The PDK used here is IHP SG13G2 with a modified .lib file: the timing, capacitance and power values were changed, while the .lef, .gds and wire RC files are unchanged. All results below are for the modified .lib, and differ from what the original PDK gives.

--- src/rtl/notas_pkg.sv ---
// Shared note codes, note frequencies and half-period derivation for the tone
// generator and the free-mode FSM.
package notas_pkg;

    localparam int unsigned NOTA_W = 3;
    localparam int unsigned HALF_W = 17;

    localparam logic [NOTA_W-1:0] NOTA_SIL = 3'd0;
    localparam logic [NOTA_W-1:0] NOTA_C   = 3'd1;
    localparam logic [NOTA_W-1:0] NOTA_D   = 3'd2;
    localparam logic [NOTA_W-1:0] NOTA_E   = 3'd3;
    localparam logic [NOTA_W-1:0] NOTA_F   = 3'd4;

    // Equal-temperament fourth octave, in millihertz
    localparam longint unsigned FREQ_C_MHZ = 64'd261626;
    localparam longint unsigned FREQ_D_MHZ = 64'd293665;
    localparam longint unsigned FREQ_E_MHZ = 64'd329628;
    localparam longint unsigned FREQ_F_MHZ = 64'd349228;

    function automatic logic nota_valida(input logic [NOTA_W-1:0] nota);
        return (nota >= NOTA_C) && (nota <= NOTA_F);
    endfunction

    // Rounded clk_hz / (2 * f); meant for elaboration-time constants only
    function automatic logic [HALF_W-1:0] half_period(input longint unsigned clk_hz,
                                                      input longint unsigned f_mhz);
        longint unsigned half;
        if (f_mhz == 64'd0) begin
            half = 64'd0;
        end else begin
            half = (clk_hz * 64'd1000 + f_mhz) / (64'd2 * f_mhz);
        end
        return HALF_W'(half);
    endfunction

endpackage

--- src/rtl/divisor_tono.sv ---
// Programmable square-wave divider: toggles audio every 'half' cycles and
// restarts from a low output whenever restart is asserted.
module divisor_tono
    import notas_pkg::*;
(
    input  logic              clk,
    input  logic              reset,
    input  logic              restart,
    input  logic [HALF_W-1:0] half,
    output logic              audio
);

    logic [HALF_W-1:0] cnt;

    always_ff @(posedge clk) begin
        if (reset || restart) begin
            cnt   <= '0;
            audio <= 1'b0;
        end else if (cnt == half - HALF_W'(1)) begin
            cnt   <= '0;
            audio <= ~audio;
        end else begin
            cnt   <= cnt + HALF_W'(1);
        end
    end

endmodule

--- src/rtl/generador_tono.sv ---
// Tone generator: plays the selected note while a key is held and reports how
// long the last note was held, in 0.1 s ticks saturating at 99.
module generador_tono
    import notas_pkg::*;
#(
    parameter int unsigned CLK_HZ      = 50_000_000,
    parameter int unsigned TICK_CYCLES = 5_000_000
) (
    input  logic              clk,
    input  logic              reset,
    input  logic [NOTA_W-1:0] nota,
    input  logic              contar,
    output logic              audio,
    output logic              sonando,
    output logic [6:0]        duracion,
    output logic              fin_nota
);

    localparam int unsigned DUR_W   = 7;
    localparam int unsigned DUR_MAX = 99;
    localparam int unsigned PRE_W   = (TICK_CYCLES > 1) ? $clog2(TICK_CYCLES) : 1;

    localparam logic [0:0] SILENCIO = 1'b0;
    localparam logic [0:0] SONANDO  = 1'b1;

    localparam logic [HALF_W-1:0] HALF_C = half_period(64'(CLK_HZ), FREQ_C_MHZ);
    localparam logic [HALF_W-1:0] HALF_D = half_period(64'(CLK_HZ), FREQ_D_MHZ);
    localparam logic [HALF_W-1:0] HALF_E = half_period(64'(CLK_HZ), FREQ_E_MHZ);
    localparam logic [HALF_W-1:0] HALF_F = half_period(64'(CLK_HZ), FREQ_F_MHZ);

    logic [0:0]        state, state_next;
    logic [NOTA_W-1:0] nota_r, nota_act;
    logic              contar_r;
    logic [PRE_W-1:0]  pre, pre_next;
    logic [DUR_W-1:0]  hold, hold_next, dur_next;
    logic              fin_next;
    logic              valida_c, tick_c, restart_c;
    logic [HALF_W-1:0] half_c;

    // Input capture; nota_act remembers the previously sampled note to spot changes
    always_ff @(posedge clk) begin
        if (reset) begin
            nota_r   <= '0;
            contar_r <= 1'b0;
            nota_act <= '0;
        end else begin
            nota_r   <= nota;
            contar_r <= contar;
            nota_act <= nota_r;
        end
    end

    assign valida_c = contar_r && nota_valida(nota_r);

    always_comb begin
        state_next = state;
        pre_next   = '0;
        hold_next  = '0;
        dur_next   = duracion;
        fin_next   = 1'b0;
        tick_c     = (pre == PRE_W'(TICK_CYCLES - 1));
        case (state)
            SILENCIO: begin
                if (valida_c) state_next = SONANDO;
            end
            SONANDO: begin
                pre_next  = tick_c ? '0 : pre + PRE_W'(1);
                hold_next = (tick_c && hold != DUR_W'(DUR_MAX)) ? hold + DUR_W'(1) : hold;
                if (!valida_c) begin
                    state_next = SILENCIO;
                    dur_next   = hold_next;
                    fin_next   = 1'b1;
                end
            end
            default: state_next = SILENCIO;
        endcase
    end

    always_ff @(posedge clk) begin
        if (reset) begin
            state    <= SILENCIO;
            pre      <= '0;
            hold     <= '0;
            sonando  <= 1'b0;
            duracion <= '0;
            fin_nota <= 1'b0;
        end else begin
            state    <= state_next;
            pre      <= pre_next;
            hold     <= hold_next;
            sonando  <= (state_next == SONANDO);
            duracion <= dur_next;
            fin_nota <= fin_next;
        end
    end

    always_comb begin
        case (nota_r)
            NOTA_C:   half_c = HALF_C;
            NOTA_D:   half_c = HALF_D;
            NOTA_E:   half_c = HALF_E;
            NOTA_F:   half_c = HALF_F;
            NOTA_SIL: half_c = '0;
            default:  half_c = '0;
        endcase
    end

    // Divider runs only while a note keeps sounding with an unchanged code
    assign restart_c = (state != SONANDO) || (state_next != SONANDO) || (nota_r != nota_act);

    divisor_tono u_div (
        .clk     (clk),
        .reset   (reset),
        .restart (restart_c),
        .half    (half_c),
        .audio   (audio)
    );

endmodule
--- config.mk ---
export PLATFORM = ihp-sg13g2
export DESIGN_NAME = generador_tono
export DESIGN_NICKNAME = d
export VERILOG_FILES = /design/src/rtl/notas_pkg.sv /design/src/rtl/divisor_tono.sv /design/src/rtl/generador_tono.sv
export SDC_FILE = /design/constraint.sdc
export NUM_CORES = 1
export LEC_CHECK = 0
export ABC_CLOCK_PERIOD_IN_PS = 1100
export BUFFER_PORTS_ARGS = -buffer_cell sg13g2_buf_4
export CAP_MARGIN = 5
export CORE_MARGIN = 24
export CORE_UTILIZATION = 55
export DETAILED_ROUTE_END_ITERATION = 10
export LIB_FILES = /design/modified/sg13g2_stdcell_typ_1p20V_25C.lib
export PLACE_DENSITY = 0.86
export SLEW_MARGIN = 5
export SYNTH_ARGS = -nofsm -noshare
export SYNTH_HDL_FRONTEND = slang
export SYNTH_SLANG_ARGS = --single-unit
--- constraint.sdc ---
create_clock -name clk -period 1.1 [get_ports clk]
set_input_delay 0.11 -clock clk [delete_from_list [all_inputs] [get_ports clk]]
set_output_delay 0.11 -clock clk [all_outputs]
set_load 0.05 [all_outputs]
--- ihp-sg13g2_excerpts/config.mk ---
# Excerpt of ihp-sg13g2/config.mk
# A value set with ?= is a default, which the design's own settings replace.
export DONT_USE_CELLS += \
sg13g2_lgcp_1 \
sg13g2_sighold \
sg13g2_slgcp_1 \
sg13g2_dfrbp_2
export IO_PLACER_V ?= Metal2
export IO_PLACER_H ?= Metal3
export MIN_ROUTING_LAYER    ?= Metal2
export MAX_ROUTING_LAYER    ?= Metal5
--- ihp-sg13g2_excerpts/tech.lef ---
# Excerpt of ihp-sg13g2/lef/sg13g2_tech.lef
LAYER Metal2
  TYPE ROUTING ;
  DIRECTION VERTICAL ;
  PITCH 0.48 ;
  WIDTH 0.20 ;
END Metal2
LAYER Metal3
  TYPE ROUTING ;
  DIRECTION HORIZONTAL ;
  PITCH 0.42 ;
  WIDTH 0.20 ;
END Metal3
LAYER Metal4
  TYPE ROUTING ;
  DIRECTION VERTICAL ;
  PITCH 0.48 ;
  WIDTH 0.20 ;
END Metal4
LAYER Metal5
  TYPE ROUTING ;
  DIRECTION HORIZONTAL ;
  PITCH 0.42 ;
  WIDTH 0.20 ;
END Metal5
# Excerpt of ihp-sg13g2/lef/sg13g2_stdcell.lef
SITE CoreSite
  CLASS CORE ;
  SIZE 0.48 BY 3.78 ;
END CoreSite
--- ihp-sg13g2_excerpts/setRC.tcl ---
# Excerpt of ihp-sg13g2/setRC.tcl
# kohm/um and pF/um, for estimates until the routed wires are extracted.
set_layer_rc -layer Metal2 -resistance 2.53519E-03 -capacitance 1.69121E-04
set_layer_rc -layer Metal3 -resistance 1.54329E-03 -capacitance 1.82832E-04
set_layer_rc -layer Metal4 -resistance 6.31424E-04 -capacitance 1.66454E-04
set_layer_rc -layer Metal5 -resistance 6.84051E-04 -capacitance 8.57431E-05
set_wire_rc -signal -resistance 2.07259E-03 -capacitance 1.73072E-04
set_wire_rc -clock -resistance 2.48603E-03 -capacitance 1.44812E-04
--- ihp-sg13g2_excerpts/modified/cells.lib ---
/* modified .lib (not the original values) */
/* Excerpt of the modified library that the flow read. Cells: for some kinds of gate, the type with
   the most instances after synthesis of the first run. It also covers part of the worst setup path
   after synthesis of the first run. Some of that path's arcs have their delay table, with only the
   index points near the path's slews and loads. Where several tables fit an arc's edges, the
   slowest sets its delay; tables that set no delay on this path are left out. Further tables are
   examples, with their first few index points only. Everything else is left out. */
/* /design/modified/sg13g2_stdcell_typ_1p20V_25C.lib (modified) */
library (sg13g2_stdcell_typ_1p20V_25C) {
  delay_model : table_lookup;
  capacitive_load_unit (1,pf);
  leakage_power_unit : "1pW";
  time_unit : "1ns";
  voltage_unit : "1V";
  input_threshold_pct_fall : 50;
  input_threshold_pct_rise : 50;
  nom_voltage : 1.2;
  output_threshold_pct_fall : 50;
  output_threshold_pct_rise : 50;
  slew_lower_threshold_pct_fall : 20;
  slew_lower_threshold_pct_rise : 20;
  slew_upper_threshold_pct_fall : 80;
  slew_upper_threshold_pct_rise : 80;
  power_lut_template (POWER_7x7ds1) {
    variable_1 : input_transition_time;
    variable_2 : total_output_net_capacitance;
  }
  lu_table_template (TIMING_DELAY_7x7ds1) {
    variable_1 : input_net_transition;
    variable_2 : total_output_net_capacitance;
  }
  power_lut_template (passive_POWER_7x1ds1) {
    variable_1 : input_transition_time;
  }
  cell (sg13g2_a21oi_1) {
    area : 9.072;
    cell_leakage_power : 117.911;
    pin (Y) {
      direction : "output";
      function : "!((A1*A2)+B1)";
      max_capacitance : 0.3;
      timing () {
        related_pin : "A1";
        timing_sense : negative_unate;
        timing_type : combinational;
        cell_rise (TIMING_DELAY_7x7ds1) {
          index_1 ("0.0186, 0.0966");
          index_2 ("0.001, 0.0234");
          values ( \
            "0.0290843, 0.110796", \
            "0.0450416, 0.13092" \
          );
        }
      }
    }
    pin (A1) {
      direction : "input";
      capacitance : 0.00286322;
      rise_capacitance : 0.00283662;
      fall_capacitance : 0.00288982;
    }
    pin (A2) {
      direction : "input";
      capacitance : 0.00289702;
      rise_capacitance : 0.00294103;
      fall_capacitance : 0.002853;
    }
    pin (B1) {
      direction : "input";
      capacitance : 0.00273438;
      rise_capacitance : 0.00280136;
      fall_capacitance : 0.0026674;
    }
  }
  cell (sg13g2_and2_1) {
    area : 9.072;
    cell_leakage_power : 220.176;
    pin (X) {
      direction : "output";
      function : "(A*B)";
      max_capacitance : 0.3;
      timing () {
        related_pin : "A";
        timing_sense : positive_unate;
        timing_type : combinational;
        cell_rise (TIMING_DELAY_7x7ds1) {
          index_1 ("0.0186, 0.0966, 0.174");
          index_2 ("0.001, 0.0234, 0.039");
          values ( \
            "0.053701, 0.109416, 0.144816", \
            "0.0797746, 0.136278, 0.171616", \
            "0.0968849, 0.154058, 0.189579" \
          );
        }
      }
    }
    pin (A) {
      direction : "input";
      capacitance : 0.00188149;
      rise_capacitance : 0.00188283;
      fall_capacitance : 0.00188015;
    }
    pin (B) {
      direction : "input";
      capacitance : 0.00187673;
      rise_capacitance : 0.00191623;
      fall_capacitance : 0.00183723;
    }
  }
  cell (sg13g2_buf_4) {
    area : 14.5152;
    cell_leakage_power : 651.093;
    pin (X) {
      direction : "output";
      function : "A";
      max_capacitance : 1.2;
      timing () {
        related_pin : "A";
        timing_sense : positive_unate;
        timing_type : combinational;
        cell_fall (TIMING_DELAY_7x7ds1) {
          index_1 ("0.0186, 0.0966");
          index_2 ("0.001, 0.0936");
          values ( \
            "0.0530779, 0.107649", \
            "0.0848683, 0.140297" \
          );
        }
      }
    }
    pin (A) {
      direction : "input";
      capacitance : 0.00336896;
      rise_capacitance : 0.00351187;
      fall_capacitance : 0.00322605;
    }
  }
  cell (sg13g2_dfrbpq_1) {
    area : 48.9888;
    cell_leakage_power : 1021.03;
    pin (Q) {
      direction : "output";
      function : "IQ";
      max_capacitance : 0.3;
      timing () {
        related_pin : "CLK";
        timing_sense : non_unate;
        timing_type : rising_edge;
        cell_rise (TIMING_DELAY_7x7ds1) {
          index_1 ("0.0186, 0.0966");
          index_2 ("0.001, 0.0234");
          values ( \
            "0.101603, 0.144011", \
            "0.126024, 0.168806" \
          );
        }
      }
    }
    pin (CLK) {
      direction : "input";
      capacitance : 0.00254811;
      rise_capacitance : 0.0027318;
      fall_capacitance : 0.00233379;
      internal_power () {
        rise_power (passive_POWER_7x1ds1) {
          index_1 ("0.0186, 0.0966");
          values ( \
            "0.0114887, 0.0110869" \
          );
        }
      }
    }
    pin (D) {
      direction : "input";
      capacitance : 0.00130605;
      rise_capacitance : 0.00129677;
      fall_capacitance : 0.00131534;
    }
    pin (RESET_B) {
      direction : "input";
      capacitance : 0.00467973;
      rise_capacitance : 0.00468886;
      fall_capacitance : 0.00467211;
    }
    ff (IQ,IQN) {
      clear : "RESET_B'";
      clocked_on : "CLK";
      next_state : "D";
    }
  }
  cell (sg13g2_inv_1) {
    area : 5.4432;
    cell_leakage_power : 70.5636;
    pin (Y) {
      direction : "output";
      function : "!(A)";
      max_capacitance : 0.3;
      timing () {
        related_pin : "A";
        timing_sense : negative_unate;
        timing_type : combinational;
        cell_rise (TIMING_DELAY_7x7ds1) {
          index_1 ("0.0186, 0.0966");
          index_2 ("0.001, 0.0234, 0.039");
          values ( \
            "0.0162461, 0.0670686, 0.101228", \
            "0.0314684, 0.100629, 0.13615" \
          );
        }
      }
    }
    pin (A) {
      direction : "input";
      capacitance : 0.00217926;
      rise_capacitance : 0.00221859;
      fall_capacitance : 0.00213994;
    }
  }
  cell (sg13g2_mux2_1) {
    area : 18.144;
    cell_leakage_power : 285.753;
    pin (X) {
      direction : "output";
      function : "(!S*A0)+(S*A1)";
      max_capacitance : 0.3;
      timing () {
        related_pin : "A0";
        timing_sense : positive_unate;
        timing_type : combinational;
        cell_rise (TIMING_DELAY_7x7ds1) {
          index_1 ("0.0186, 0.0966, 0.174");
          index_2 ("0.001, 0.0234, 0.039");
          values ( \
            "0.0575442, 0.108982, 0.141314", \
            "0.0834113, 0.135091, 0.167494", \
            "0.101014, 0.153344, 0.185851" \
          );
        }
      }
    }
    pin (A0) {
      direction : "input";
      capacitance : 0.00239127;
      rise_capacitance : 0.00242779;
      fall_capacitance : 0.00235475;
    }
    pin (A1) {
      direction : "input";
      capacitance : 0.00248076;
      rise_capacitance : 0.00251713;
      fall_capacitance : 0.0024444;
    }
    pin (S) {
      direction : "input";
      capacitance : 0.00434327;
      rise_capacitance : 0.00438307;
      fall_capacitance : 0.00430347;
    }
  }
  cell (sg13g2_nand2_1) {
    area : 7.2576;
    cell_leakage_power : 112.119;
    pin (Y) {
      direction : "output";
      function : "!(A*B)";
      max_capacitance : 0.3;
    }
    pin (A) {
      direction : "input";
      capacitance : 0.0023376;
      rise_capacitance : 0.00237139;
      fall_capacitance : 0.00230382;
    }
    pin (B) {
      direction : "input";
      capacitance : 0.00241228;
      rise_capacitance : 0.00250778;
      fall_capacitance : 0.00231676;
    }
  }
  cell (sg13g2_nand4_1) {
    area : 10.8864;
    pin (Y) {
      direction : "output";
      function : "!(A*B*C*D)";
      max_capacitance : 0.3;
      timing () {
        related_pin : "B";
        timing_sense : negative_unate;
        timing_type : combinational;
        cell_fall (TIMING_DELAY_7x7ds1) {
          index_1 ("0.0186, 0.0966");
          index_2 ("0.001, 0.0234");
          values ( \
            "0.0470073, 0.164471", \
            "0.064089, 0.185609" \
          );
        }
      }
      timing () {
        related_pin : "C";
        timing_sense : negative_unate;
        timing_type : combinational;
        cell_fall (TIMING_DELAY_7x7ds1) {
          index_1 ("0.0966, 0.174, 0.3294");
          index_2 ("0.001, 0.0234");
          values ( \
            "0.0691944, 0.189487", \
            "0.0810236, 0.206692", \
            "0.0984964, 0.237594" \
          );
        }
      }
    }
    pin (A) {
      direction : "input";
      capacitance : 0.00232553;
      rise_capacitance : 0.002351;
      fall_capacitance : 0.00230006;
    }
    pin (B) {
      direction : "input";
      capacitance : 0.00243838;
      rise_capacitance : 0.00251665;
      fall_capacitance : 0.00236009;
    }
    pin (C) {
      direction : "input";
      capacitance : 0.00245355;
      rise_capacitance : 0.00254212;
      fall_capacitance : 0.00236497;
    }
    pin (D) {
      direction : "input";
      capacitance : 0.00242947;
      rise_capacitance : 0.00252823;
      fall_capacitance : 0.00233071;
    }
  }
  cell (sg13g2_nor2_1) {
    area : 7.2576;
    cell_leakage_power : 97.8497;
    pin (Y) {
      direction : "output";
      function : "!(A+B)";
      max_capacitance : 0.3;
      timing () {
        related_pin : "B";
        timing_sense : negative_unate;
        timing_type : combinational;
        cell_fall (TIMING_DELAY_7x7ds1) {
          index_1 ("0.0186, 0.0966");
          index_2 ("0.001, 0.0234");
          values ( \
            "0.0138214, 0.0464566", \
            "0.0272138, 0.075462" \
          );
        }
      }
      internal_power () {
        related_pin : "B";
        rise_power (POWER_7x7ds1) {
          index_1 ("0.0186, 0.0966");
          index_2 ("0.001, 0.0234, 0.039");
          values ( \
            "0.00231879, 0.0027525, 0.0027551", \
            "0.0022322, 0.00248956, 0.00252643" \
          );
        }
      }
    }
    pin (A) {
      direction : "input";
      capacitance : 0.00316231;
      rise_capacitance : 0.00313267;
      fall_capacitance : 0.00319195;
    }
    pin (B) {
      direction : "input";
      capacitance : 0.00303582;
      rise_capacitance : 0.00311248;
      fall_capacitance : 0.00295915;
    }
  }
  cell (sg13g2_nor3_1) {
    area : 9.072;
    pin (Y) {
      direction : "output";
      function : "!(A+B+C)";
      max_capacitance : 0.3;
      timing () {
        related_pin : "C";
        timing_sense : negative_unate;
        timing_type : combinational;
        cell_rise (TIMING_DELAY_7x7ds1) {
          index_1 ("0.0186, 0.0966, 0.174, 0.3294");
          index_2 ("0.001, 0.0234");
          values ( \
            "0.0346311, 0.161219", \
            "0.0503546, 0.179752", \
            "0.0607306, 0.198858", \
            "0.0752409, 0.23654" \
          );
        }
      }
    }
    pin (A) {
      direction : "input";
      capacitance : 0.00313142;
      rise_capacitance : 0.00308894;
      fall_capacitance : 0.00317389;
    }
    pin (B) {
      direction : "input";
      capacitance : 0.00314315;
      rise_capacitance : 0.00313316;
      fall_capacitance : 0.00315316;
    }
    pin (C) {
      direction : "input";
      capacitance : 0.00301471;
      rise_capacitance : 0.00309523;
      fall_capacitance : 0.00293419;
    }
  }
  cell (sg13g2_o21ai_1) {
    area : 9.072;
    cell_leakage_power : 191.226;
    pin (Y) {
      direction : "output";
      function : "!((A1+A2)*B1)";
      max_capacitance : 0.3;
      timing () {
        related_pin : "A1";
        timing_sense : negative_unate;
        timing_type : combinational;
        cell_rise (TIMING_DELAY_7x7ds1) {
          index_1 ("0.0186, 0.0966");
          index_2 ("0.001, 0.0234");
          values ( \
            "0.0347576, 0.116286", \
            "0.0495811, 0.133137" \
          );
        }
      }
    }
    pin (A1) {
      direction : "input";
      capacitance : 0.00337155;
      rise_capacitance : 0.00346418;
      fall_capacitance : 0.00327892;
    }
    pin (A2) {
      direction : "input";
      capacitance : 0.0033406;
      rise_capacitance : 0.00352754;
      fall_capacitance : 0.00315366;
    }
    pin (B1) {
      direction : "input";
      capacitance : 0.00320963;
      rise_capacitance : 0.00329962;
      fall_capacitance : 0.00311964;
    }
  }
  cell (sg13g2_or2_1) {
    area : 9.072;
    cell_leakage_power : 141.321;
    pin (X) {
      direction : "output";
      function : "(A+B)";
      max_capacitance : 0.3;
      timing () {
        related_pin : "A";
        timing_sense : positive_unate;
        timing_type : combinational;
        cell_rise (TIMING_DELAY_7x7ds1) {
          index_1 ("0.0186, 0.0966, 0.174");
          index_2 ("0.001, 0.0234");
          values ( \
            "0.0298744, 0.0648407", \
            "0.0495711, 0.0848148", \
            "0.0622734, 0.0979779" \
          );
        }
      }
    }
    pin (A) {
      direction : "input";
      capacitance : 0.00229594;
      rise_capacitance : 0.00228715;
      fall_capacitance : 0.00230472;
    }
    pin (B) {
      direction : "input";
      capacitance : 0.00213632;
      rise_capacitance : 0.00218453;
      fall_capacitance : 0.0020881;
    }
  }
  cell (sg13g2_tiehi) {
    area : 7.2576;
    cell_leakage_power : 66.776;
    pin (L_HI) {
      direction : "output";
      function : "1";
    }
  }
  cell (sg13g2_xnor2_1) {
    area : 14.5152;
    cell_leakage_power : 317.47;
    pin (Y) {
      direction : "output";
      function : "!(A^B)";
      max_capacitance : 0.3;
      timing () {
        related_pin : "B";
        timing_sense : positive_unate;
        timing_type : combinational;
        when : "A";
        cell_rise (TIMING_DELAY_7x7ds1) {
          index_1 ("0.0186, 0.0966");
          index_2 ("0.001, 0.0234");
          values ( \
            "0.0428853, 0.0849845", \
            "0.0632085, 0.106257" \
          );
        }
      }
      internal_power () {
        related_pin : "B";
        rise_power (POWER_7x7ds1) {
          index_1 ("0.0186, 0.0966");
          index_2 ("0.001, 0.0234");
          values ( \
            "0.00517053, 0.00514904", \
            "0.00495136, 0.00505383" \
          );
        }
      }
    }
    pin (A) {
      direction : "input";
      capacitance : 0.00494718;
      rise_capacitance : 0.00497638;
      fall_capacitance : 0.00491797;
    }
    pin (B) {
      direction : "input";
      capacitance : 0.00447771;
      rise_capacitance : 0.00449646;
      fall_capacitance : 0.00445897;
    }
  }
}
The following results are with the modified .lib, not the original.
## The excerpt's cells in the synthesized netlist of the first run

Instances and area:

| cell type | number | area of all instances (um2) |
|---|---|---|
| dfrbpq_1 | 64 | 3135.3 |
| nor2_1 | 57 | 413.7 |
| nand2_1 | 29 | 210.5 |
| xnor2_1 | 25 | 362.9 |
| inv_1 | 15 | 81.6 |
| a21oi_1 | 14 | 127.0 |
| o21ai_1 | 13 | 117.9 |
| nand4_1 | 12 | 130.6 |
| nor3_1 | 11 | 99.8 |
| and2_1 | 7 | 63.5 |
| or2_1 | 6 | 54.4 |
| buf_4 | 3 | 43.5 |
| mux2_1 | 2 | 36.3 |
| tiehi | 1 | 7.3 |
| other types (15) | 81 | 963.3 |
| all cells | 340 | 5847.7 |

## Worst setup path after synthesis of the first run, arc by arc

OpenSTA, ideal clock, no wires.

- Path type: reg2reg
- Clock arrival at the launching flip-flop: 0.0000 ns

Arc by arc:

| cell type | timing arc | edge in and out | slew at the input (ns) | load capacitance (pF) | arc delay (ns) |
|---|---|---|---|---|---|
| dfrbpq_1 | CLK -> Q | rise -> rise | 0.0000 | 0.0152 | 0.1226 |
| nand4_1 | B -> Y | rise -> fall | 0.0465 | 0.0032 | 0.0649 |
| buf_4 | A -> X | fall -> fall | 0.0507 | 0.0230 | 0.0792 |
| nor4_2 | A -> Y | fall -> rise | 0.0284 | 0.0139 | 0.1210 |
| nand4_1 | C -> Y | rise -> fall | 0.1127 | 0.0189 | 0.1685 |
| nor3_1 | C -> Y | fall -> rise | 0.1579 | 0.0045 | 0.0798 |
| xnor2_1 | B -> Y | rise -> rise | 0.0730 | 0.0031 | 0.0611 |
| nor2_1 | B -> Y | rise -> fall | 0.0408 | 0.0013 | 0.0182 |

- Arrival: 0.7154 ns
- Data required time: 1.0246 ns
- Setup slack: 0.3092 ns

The following results are with the modified .lib, not the original.
==> results of run 1 <==
critical path, stage by stage, from the launching register on:
cell and delay (ps):
dfrbpq_1 140, nand4_1 220, nor4_2 170, nand4_1 210, nor3_1 90, xnor2_1 70, nor2_1 20
sequential cells by signal, summed over array words and instances (netlist names):
signal       count
hold             7
u_div.audio      1
nota_act         3
pre             23
u_div.cnt       17
contar_r         1
duracion         7
fin_nota         1
nota_r           3
state            1
synth_stat cells:
library cell / n
dfrbpq_1: 64
nor2_1: 57
nand2_1: 29
xnor2_1: 25
xor2_1: 17
inv_1: 15
a21oi_1: 14
nand3_1: 13
nor2b_1: 13
o21ai_1: 13
nand4_1: 12
nor3_1: 11
and2_1: 7
or2_1: 6
nand2b_1: 5
and3_1: 4
and4_1: 4
nor4_1: 4
a22oi_1: 3
buf_1: 3
buf_2: 3
buf_4: 3
or3_1: 3
or4_1: 3
a221oi_1: 2
buf_8: 2
mux2_1: 2
nor4_2: 2
tiehi: 1
per-layer routing:
layer | vias to the layer above | part of all wire, %
Metal5 | - | 0.20
Metal4 | 3 | 4.4
Metal3 | 61 | 38
Metal2 | 1070 | 57
Metal1 | 1329 | -
layout make-up:
type | count | area (um2) | area share, %
multi-input cells | 249 | 2480 | 35.8
clock buffers | 17 | 392 | 5.65
repair buffers | 31 | 379 | 5.47
tie cells | 64 | 464 | 6.70
flip-flops and latches | 64 | 3140 | 45.2
inverters | 15 | 81.6 | 1.18
per-stage QoR:
stage	cells	instance area [um2]	power (mW)	util [%]	worst slack, ps
floorplan	403	6310	3.42	-	309
global placement	418	6460	3.45	64.0	183
detailed placement	418	6460	3.45	64.0	110
CTS	440	6940	5.28	68.7	98.1
global route	440	6940	5.40	68.7	4.32
finish	440	6940	5.24	68.7	94.1
what timing repair did:
item                       CTS  global route
setup endpoints to repair    0             0
hold endpoints to repair     8             0
hold buffers                 5             0
path summary, 6_finish.rpt:
check | startpoint | slack, ps | cells past startpoint | end
worst max-delay path | pre[0] | 90 | 6 | pre[21]
worst min register to register | duracion[1] | 180 | 2 | duracion[1]
worst min-delay path | duracion[1] | 180 | 2 | duracion[1]
worst max register to register | pre[0] | 90 | 6 | pre[21]
cells by family (layout without fill, tap and decap cells):
logic type | after synthesis | count (layout) | synth area share, %
xor+xnor | 42 | 42 | 10.4
mux | 2 | 2 | 0.621
simple gates | 173 | 173 | 26.2
compound gates | 32 | 32 | 5.24
buf+inv | 26 | 63 | 3.79
flops | 64 | 64 | 53.6
other cells | 1 | 64 | 0.124
where the power goes:
| part | switching (mW) | internal [mW] |
|---|---|---|
| sequential | 0.0103 | 3.30 |
| combinational | 0.0798 | 0.0548 |
| clock | 0.579 | 1.22 |
| total | 0.669 | 4.57 |
==> impl_results.md, run 1 <==
* CTS Buffer Depth at 2
* Fillers at approximately 480
* Fmax at between 900 and 1000 MHz
* Row count at 26
* Fin. max-slew vios at 0
* Wire per inst at a little over 20 um
* Vias at about 2500
* GRT Metal3 Usage at ~8.2%
* Maximum VDD drop at approximately 0.0061 V
* Sink Count at 64
* Post-synth cell types at 29
* I/O pin count at 16
* Initial antenna violation count at 0
* Worst-Skew Late Latency at between 200 and 300 ps
* Leakage at approximately 310 nW
* Max-fanout violation count at 1
* Setup bufs post-CTS at 0
* Placer congestion estimate at between 0.4 and 0.5
* Sequential area share after synthesis at 53.6%
* Final setup fails at 0
* Wl on Metal2 at 5080 um
* DR WL Metal3 at 3360 um
* Post-Syn Area per Cell at 17.2 um2
* Gr busiest metal: Metal2
* RSZ-0062 raised after global routing: false
* Max Cap Viol at 0
* Worst EP arrival at approximately 1200 ps
* Metal4 WL at 385 um
* Metal4 usage at less than 1%
* H-Tree Level Count at 4
* Mapped Cells at 340
* Synth Register Bits at 64
* Die area at 0.0228 mm2
* Overflow left after global routing at 0
* DP HPWL at 6610 um
* Power density cells at between 700 and 800 mW/mm2
* All-layer global routing usage at around 6.0%
* Core area at between 0.01 and 0.015 mm2
* Die width at between 150 and 200 um
* Tap cells at 0
* Drc violations at 0
* Largest net degree at the start of global routing at 17
* First-pass GRT wire length at around 15000 um
* Post-CTS sizing at 0
* CTS tree: built
* Synth area leaders: dfrbpq_1 (54%), nor2_1 (7.1%), xnor2_1 (6.2%), xor2_1 (4.2%), nand2_1 (3.6%)
* Nets at around 450
* ANT nets after route at 0
* Total negative setup slack at 0 ps
* Die H at between 150 and 200 um
* Max-slew headroom at 90.2%
* # diodes at 0
* Fin crit period at 1010 ps
* CP startpoint kind: flop
* Run status: complete, but fails checks
* Drt pass-1 iters at 4
* CP Capture Type: flop
* Crit share post-route at roughly nine tenths
* Worst Path Class, Setup: flop to flop
* Crit path max fanout at 6
* CTS root buf: buf_4
* Final Hold Viols at 0
* IO Port Bufs at 15
* Clk_skew at ~7.9 ps
* 1st-iter DRT viols at ~180
* Synth Cell Area at around 0.0058 mm2
* Synth top area share at around 54%
* Mean number of vias per cell at 5.60
* Most frequent cells in the layout: dfrbpq_1 (64), tiehi (64), nor2_1 (57), nand2_1 (29), xnor2_1 (25)
* TritonCTS Buffers at 17
* Routed wire length at 8850 um
* Synth warnings at 1
* Layout cell share with drive strength beyond 1 at between 7 and 8%
* Metal2 Usage GRT at 16.2%
* Slew @ Worst Pin at between 200 and 250 ps
* Via count of the first global-routing pass at 2554
* Failing checks: fanout limit
* Hold/Removal Path Class: flop to flop
* Synth area leader: dfrbpq_1
* Reg clk slew, reported paths at 20 ps
* Initial Utilization at slightly below 60%
* Synth-to-layout area growth at 18.6%
* Crit path required time at between 1000 and 1500 ps
* Fin Hold WS at between 150 and 200 ps
Note: power is estimated with default switching activity, not from simulation.
==> run 2, diff against run 1 <==
--- a/config.mk
+++ b/config.mk
@@ -8,11 +8,13 @@
 export ABC_CLOCK_PERIOD_IN_PS = 1100
 export BUFFER_PORTS_ARGS = -buffer_cell sg13g2_buf_4
 export CAP_MARGIN = 5
-export CORE_MARGIN = 24
+export CORE_ASPECT_RATIO = 0.75
+export CORE_MARGIN = 20
 export CORE_UTILIZATION = 55
 export DETAILED_ROUTE_END_ITERATION = 10
 export LIB_FILES = /design/modified/sg13g2_stdcell_typ_1p20V_25C.lib
 export PLACE_DENSITY = 0.86
+export SKIP_LAST_GASP = 1
 export SLEW_MARGIN = 5
 export SYNTH_ARGS = -nofsm -noshare
 export SYNTH_HDL_FRONTEND = slang
The following results are with the modified .lib, not the original.
==> run 2 against run 1 <==
  * Clock skew fell by 4.9 ps
  * Register-to-register slack about the same
  * Final area hardly changed
  * Count of clock-buffer cells in the layout stayed put
  * The run still ends with fanout limit unresolved
==> impl_results.md, run 2 (synthesized netlist as in run 1, its figures left out) <==
* Most frequent cells in the layout: dfrbpq_1 (64), tiehi (64), nor2_1 (57), nand2_1 (29), xnor2_1 (25)
* Seq pwr share at a little over three fifths
* Leakage at 304 nW
* Largest registers: pre (23), u_div.cnt (17)
* Core area at between 0.009 and 0.01 mm2
* Final setup fails at 0
* H-Tree Level Count at 4
* Largest Register: pre
* All-layer global routing usage at between 6 and 7%
* First-pass GRT wire length at ~15000 um
* Drt pass-1 iters at 4
* Max-fanout violation count at 1
* ANT nets after route at 0
* Worst-path cell chain: nand4_1 > nor4_2 > nand4_1 > nor4_2 > xnor2_1 > nor2_1
* Largest net degree at the start of global routing at 17
* Die area at between 0.02 and 0.025 mm2
* Fin. max-slew vios at 0
* Synth-to-layout area growth at 18.7%
* Clk_skew at between 3 and 4 ps
* # diodes at 0
* Hold/Removal Path Class: flop to flop
* Crit path required time at between 1000 and 1500 ps
* Max FFs per register at 23
* Fin Hold WS at ~180 ps
* Max Cap Viol at 0
* Overflow left after global routing at 0
* Power Internal at 4.57 mW
* Maximum VDD drop at approximately 0.0094 V
* Slew @ Worst Pin at 225 ps
* Max-slew headroom at between 90% and 100%
* Peak per-stage delay on the critical path at ~220 ps
* Crit share post-route at 92.6%
* Switching power at around 670 uW
* Wire per inst at around 21 um
* Reg clk slew, reported paths at 20 ps
* Setup bufs post-CTS at 0
* Drc violations at 0
* Total negative setup slack at 0 ps
* Vias at 2497
* CP Capture Type: flop
* Placer congestion estimate at between 0.5 and 0.6
* Initial Utilization at 59.3%
* Initial antenna violation count at 0
* TritonCTS Buffers at 17
* Routed wire length at about 9100 um
* CTS root buf: buf_4
* Via count of the first global-routing pass at about 2600
* Worst path slowest cell: nand4_1
* Total Power at approximately 5.2 mW
* CP startpoint kind: flop
* Sw Ratio at around an eighth
* CTS Buffer Depth at 2
* Post-CTS sizing at 0
* I/O pin count at 16
* Crit path max fanout at 6
* Top cell family by delay on the critical path: simple AND/OR/NAND/NOR gates
* Sink Count at 64
* Layout cell share with drive strength beyond 1 at between 8 and 9%
* Die width at roughly 160 um
* Tap cells at 0
* Run status: complete, but fails checks
* Worst EP arrival at between 1000 and 1500 ps
* Fin crit period at about 1000 ps
* Row count at 22
* IO Port Bufs at 15
* Final Hold Viols at 0
* Worst Path Class, Setup: flop to flop
* Worst-Skew Late Latency at between 200 and 300 ps
* Clock share of power at 34.2%
* RSZ-0062 raised after global routing: false
* Mean number of vias per cell at about 5.7
* CTS tree: built
* Bufs and invs on worst path at 0
* Placement Setup Slack at around 100 ps
* 1st-iter DRT viols at roughly 110
* Worst setup margin at between 80 and 90 ps
* Nets at around 450
* Comb pwr share at under 10%
* Die H at 129 um
* Fmax at 982 MHz
* DP HPWL at roughly 6700 um
* Failing checks: fanout limit
* Power density cells at about 760 mW/mm2
[run 2: cell types whose count changed in the layout (fill, tap and decap cells not counted)]
cell and delta:
buf_1 -2, buf_2 +2
[run 2: timing repair]
action                     CTS  global route
setup endpoints to repair    0             0
hold endpoints to repair     8             0
hold buffers                 5             0
[run 2: path summary, 6_finish.rpt]
kind / from / to / slack [ps] / cells after the start
worst max-delay path: pre[0] / pre[22] / 80 / 6
worst min-delay path: duracion[1] / duracion[1] / 180 / 2
worst max register to register: pre[0] / pre[22] / 80 / 6
worst min register to register: duracion[1] / duracion[1] / 180 / 2
[run 2: area by class of cell]
type / count / area [um2]
Clock buffer: 17 / 392
Fill cell: 423 / 2920
Inverter: 15 / 81.6
Multi-Input combinational cell: 249 / 2480
Sequential cell: 64 / 3140
Tie cell: 64 / 464
Timing Repair Buffer: 31 / 383
[run 2: tightest hold or removal path: stages (launching register included)]
cell	delay, ps
dfrbpq_1	120
nand3_1	30
o21ai_1	20
[run 2: layer usage]
metal   global-route usage (%)  wire length (um)
Metal2                    16.2              4820
Metal3                    10.7              4130
Metal4                       0               142
Metal5                       0                 0
[run 2: power by group through the flow]
| stage | combinational (mW) | clock (mW) | sequential, mW |
|---|---|---|---|
| final | 0.134 | 1.79 | 3.32 |
| after global routing | 0.147 | 1.91 | 3.32 |
| after CTS | 0.127 | 1.82 | 3.31 |
| after detailed placement | 0.114 | 0 | 3.34 |
| after global placement | 0.112 | 0 | 3.34 |
| after floorplan | 0.0760 | 0 | 3.35 |
[run 2: metrics by stage]
step                      utilization (%)  instance area (um2)  std cells
after floorplan                         -                 6310        403
after global placement               65.6                 6470        418
after detailed placement             65.6                 6470        418
after CTS                            70.4                 6940        440
after global routing                 70.4                 6940        440
final                                70.4                 6940        440
==> run 3, diff against run 2 <==
--- a/config.mk
+++ b/config.mk
@@ -6,7 +6,7 @@
 export NUM_CORES = 1
 export LEC_CHECK = 0
 export ABC_CLOCK_PERIOD_IN_PS = 1100
-export BUFFER_PORTS_ARGS = -buffer_cell sg13g2_buf_4
+export BUFFER_PORTS_ARGS = -buffer_cell sg13g2_buf_2
 export CAP_MARGIN = 5
 export CORE_ASPECT_RATIO = 0.75
 export CORE_MARGIN = 20
The following results are with the modified .lib, not the original.
==> run 3 against run 2 <==
  * Non-clock buffer count rose by 2
  * Worst hold slack got worse by 7.9 ps
  * The run still ends with fanout limit unresolved
  * Final cell count rose by 0.45%
  * Highest routed layer unchanged
  * Die area did not move
  * Clock skew rose by 2.3 ps
  * Sequential cell count did not move
  * Utilization fell by 0.52 points
  * Largest cell class unchanged
==> impl_results.md, run 3 (synthesized netlist as in run 1, its figures left out) <==
* Run status: complete, but fails checks
* First-pass GRT wire length at approximately 15000 um
* CP startpoint kind: flop
* Hold Path Cell Cnt at 2
* Total negative setup slack at 0 ps
* Leakage at 297 nW
* Crit path max fanout at 8
* Crit path required time at between 1000 and 1500 ps
* Worst Path Class, Setup: flop to flop
* Worst EP arrival at approximately 1200 ps
* Core area at roughly 0.0099 mm2
* IO Port Bufs at 15
* # diodes at 0
* DP HPWL at ~6600 um
* Fmax at 974 MHz
* Die width at between 150 and 200 um
* Hold path start: duracion[1]
* Failing checks: fanout limit
* Power density cells at between 700 and 800 mW/mm2
* 1st-iter DRT viols at 115
* WHS Endpoint: duracion[1]
* Slew @ Worst Pin at around 260 ps
* Placer congestion estimate at approximately 0.52
* Tap cells at 0
* Final setup fails at 0
* Worst-case reg-to-reg path depth at 8
* RR Endpoint: u_div.cnt[9]
* Overflow left after global routing at 0
* Fin crit period at 1030 ps
* Post-CTS sizing at 0
* CTS Buffer Depth at 2
* Layout cell share with drive strength beyond 1 at approximately 8.4%
* Die area at 0.0206 mm2
* Wl on Metal2 at ~4500 um
* Max-fanout violation count at 1
* Synth-to-layout area growth at 17.8%
* Row count at 22
* H-Tree Level Count at 4
* Fin. max-slew vios at 0
* ANT nets after route at 0
* CTS root buf: buf_4
* R2r startpoint: nota_r[2]
* Drt pass-1 iters at 4
* Most frequent cells in the layout: dfrbpq_1 (64), tiehi (64), nor2_1 (57), nand2_1 (29), xnor2_1 (25)
* Mean number of vias per cell at 5.55
* Final Hold Viols at 0
* CP Capture Type: flop
* Routed wire length at 8770 um
* Die H at 129 um
* Wire per inst at between 15 and 20 um
* Via count of the first global-routing pass at between 2000 and 3000
* R2r setup slk at roughly 73 ps
* Sink Count at 64
* Largest net degree at the start of global routing at 17
* Initial Utilization at 59.3%
* Max Cap Viol at 0
* Hold/Removal Path Class: flop to flop
* Reg clk slew, reported paths at 20 ps
* Crit share post-route at between 90 and 100%
* Worst-Skew Late Latency at between 200 and 300 ps
* Clk_skew at 5.36 ps
* Max-slew headroom at roughly nine tenths
* Largest registers: pre (23), u_div.cnt (17)
* RSZ-0062 raised after global routing: false
* Vias at 2452
* Initial antenna violation count at 0
* Final core utilization at about 70%
* Nets at between 400 and 500
* DR WL Metal3 at 4220 um
* Largest Register: pre
* Maximum VDD drop at ~0.0072 V
* Metal4 WL at about 75 um
* Drc violations at 0
* TritonCTS Buffers at 17
* All-layer global routing usage at 6.17%
* Max FFs per register at 23
* CTS tree: built
* I/O pin count at 16
## run 3: cell type report
| type | instances | area (um2) |
|---|---|---|
| Clock buffer | 17 | 392 |
| Fill cell | 453 | 2970 |
| Inverter | 15 | 81.6 |
| Multi-Input combinational cell | 249 | 2480 |
| Sequential cell | 64 | 3140 |
| Tie cell | 64 | 464 |
| Timing Repair Buffer | 33 | 332 |
## run 3: metrics by stage
| stage | power [mW] | cells | hold WS (ps) | area [um2] | worst slack (ps) |
|---|---|---|---|---|---|
| after CTS | 5.25 | 442 | 178 | 6890 | 90.7 |
| final | 5.23 | 442 | 175 | 6890 | 73.2 |
| after detailed placement | 3.45 | 420 | 173 | 6420 | 101 |
| after global routing | 5.35 | 442 | 189 | 6890 | 0.694 |
| after floorplan | 3.42 | 403 | 146 | 6310 | 309 |
| after global placement | 3.44 | 420 | 170 | 6420 | 137 |
## run 3: what timing repair did
| item | 4_1_cts | 5_1_grt |
|---|---|---|
| endpoints found under the hold margin | 8 | 0 |
| hold buffers | 5 | 0 |
| setup endpoints to repair | 0 | 1 |
| setup buffers | 0 | 0 |
## run 3: worst max-delay path, cell delays in order (launching register included)
cell and delay, ps:
dfrbpq_1 150, buf_1 130, nor2b_1 70, a22oi_1 70, a21oi_1 50, or4_1 110, o21ai_1 210, buf_2 130
nor2_1 20
## run 3: where the power goes
part	total [mW]	internal [mW]	switching [mW]
logic	0.125	0.0471	0.0778
clock network	1.79	1.22	0.575
registers	3.32	3.30	0.0114
total	5.23	4.57	0.664
## run 3: worst max path at each step
stage	startpoint	endpoint	slack [ps]	depth (start not counted)
floorplan	pre[0]	pre[21]	310	7
global placement	pre[0]	pre[22]	140	6
detailed placement	pre[0]	pre[21]	100	6
CTS	nota_r[2]	u_div.cnt[9]	90	8
global route	nota_r[2]	u_div.cnt[15]	0.7	8
finish	nota_r[2]	u_div.cnt[9]	70	8
## run 3: layer usage
metal | vias to the layer above | part of all wire (%) | GRT usage [%]
Metal5 | - | 0 | 0
Metal4 | 0 | 0.85 | 0
Metal3 | 30 | 48 | 10.8
Metal2 | 1091 | 51 | 14.4
Metal1 | 1331 | - | -
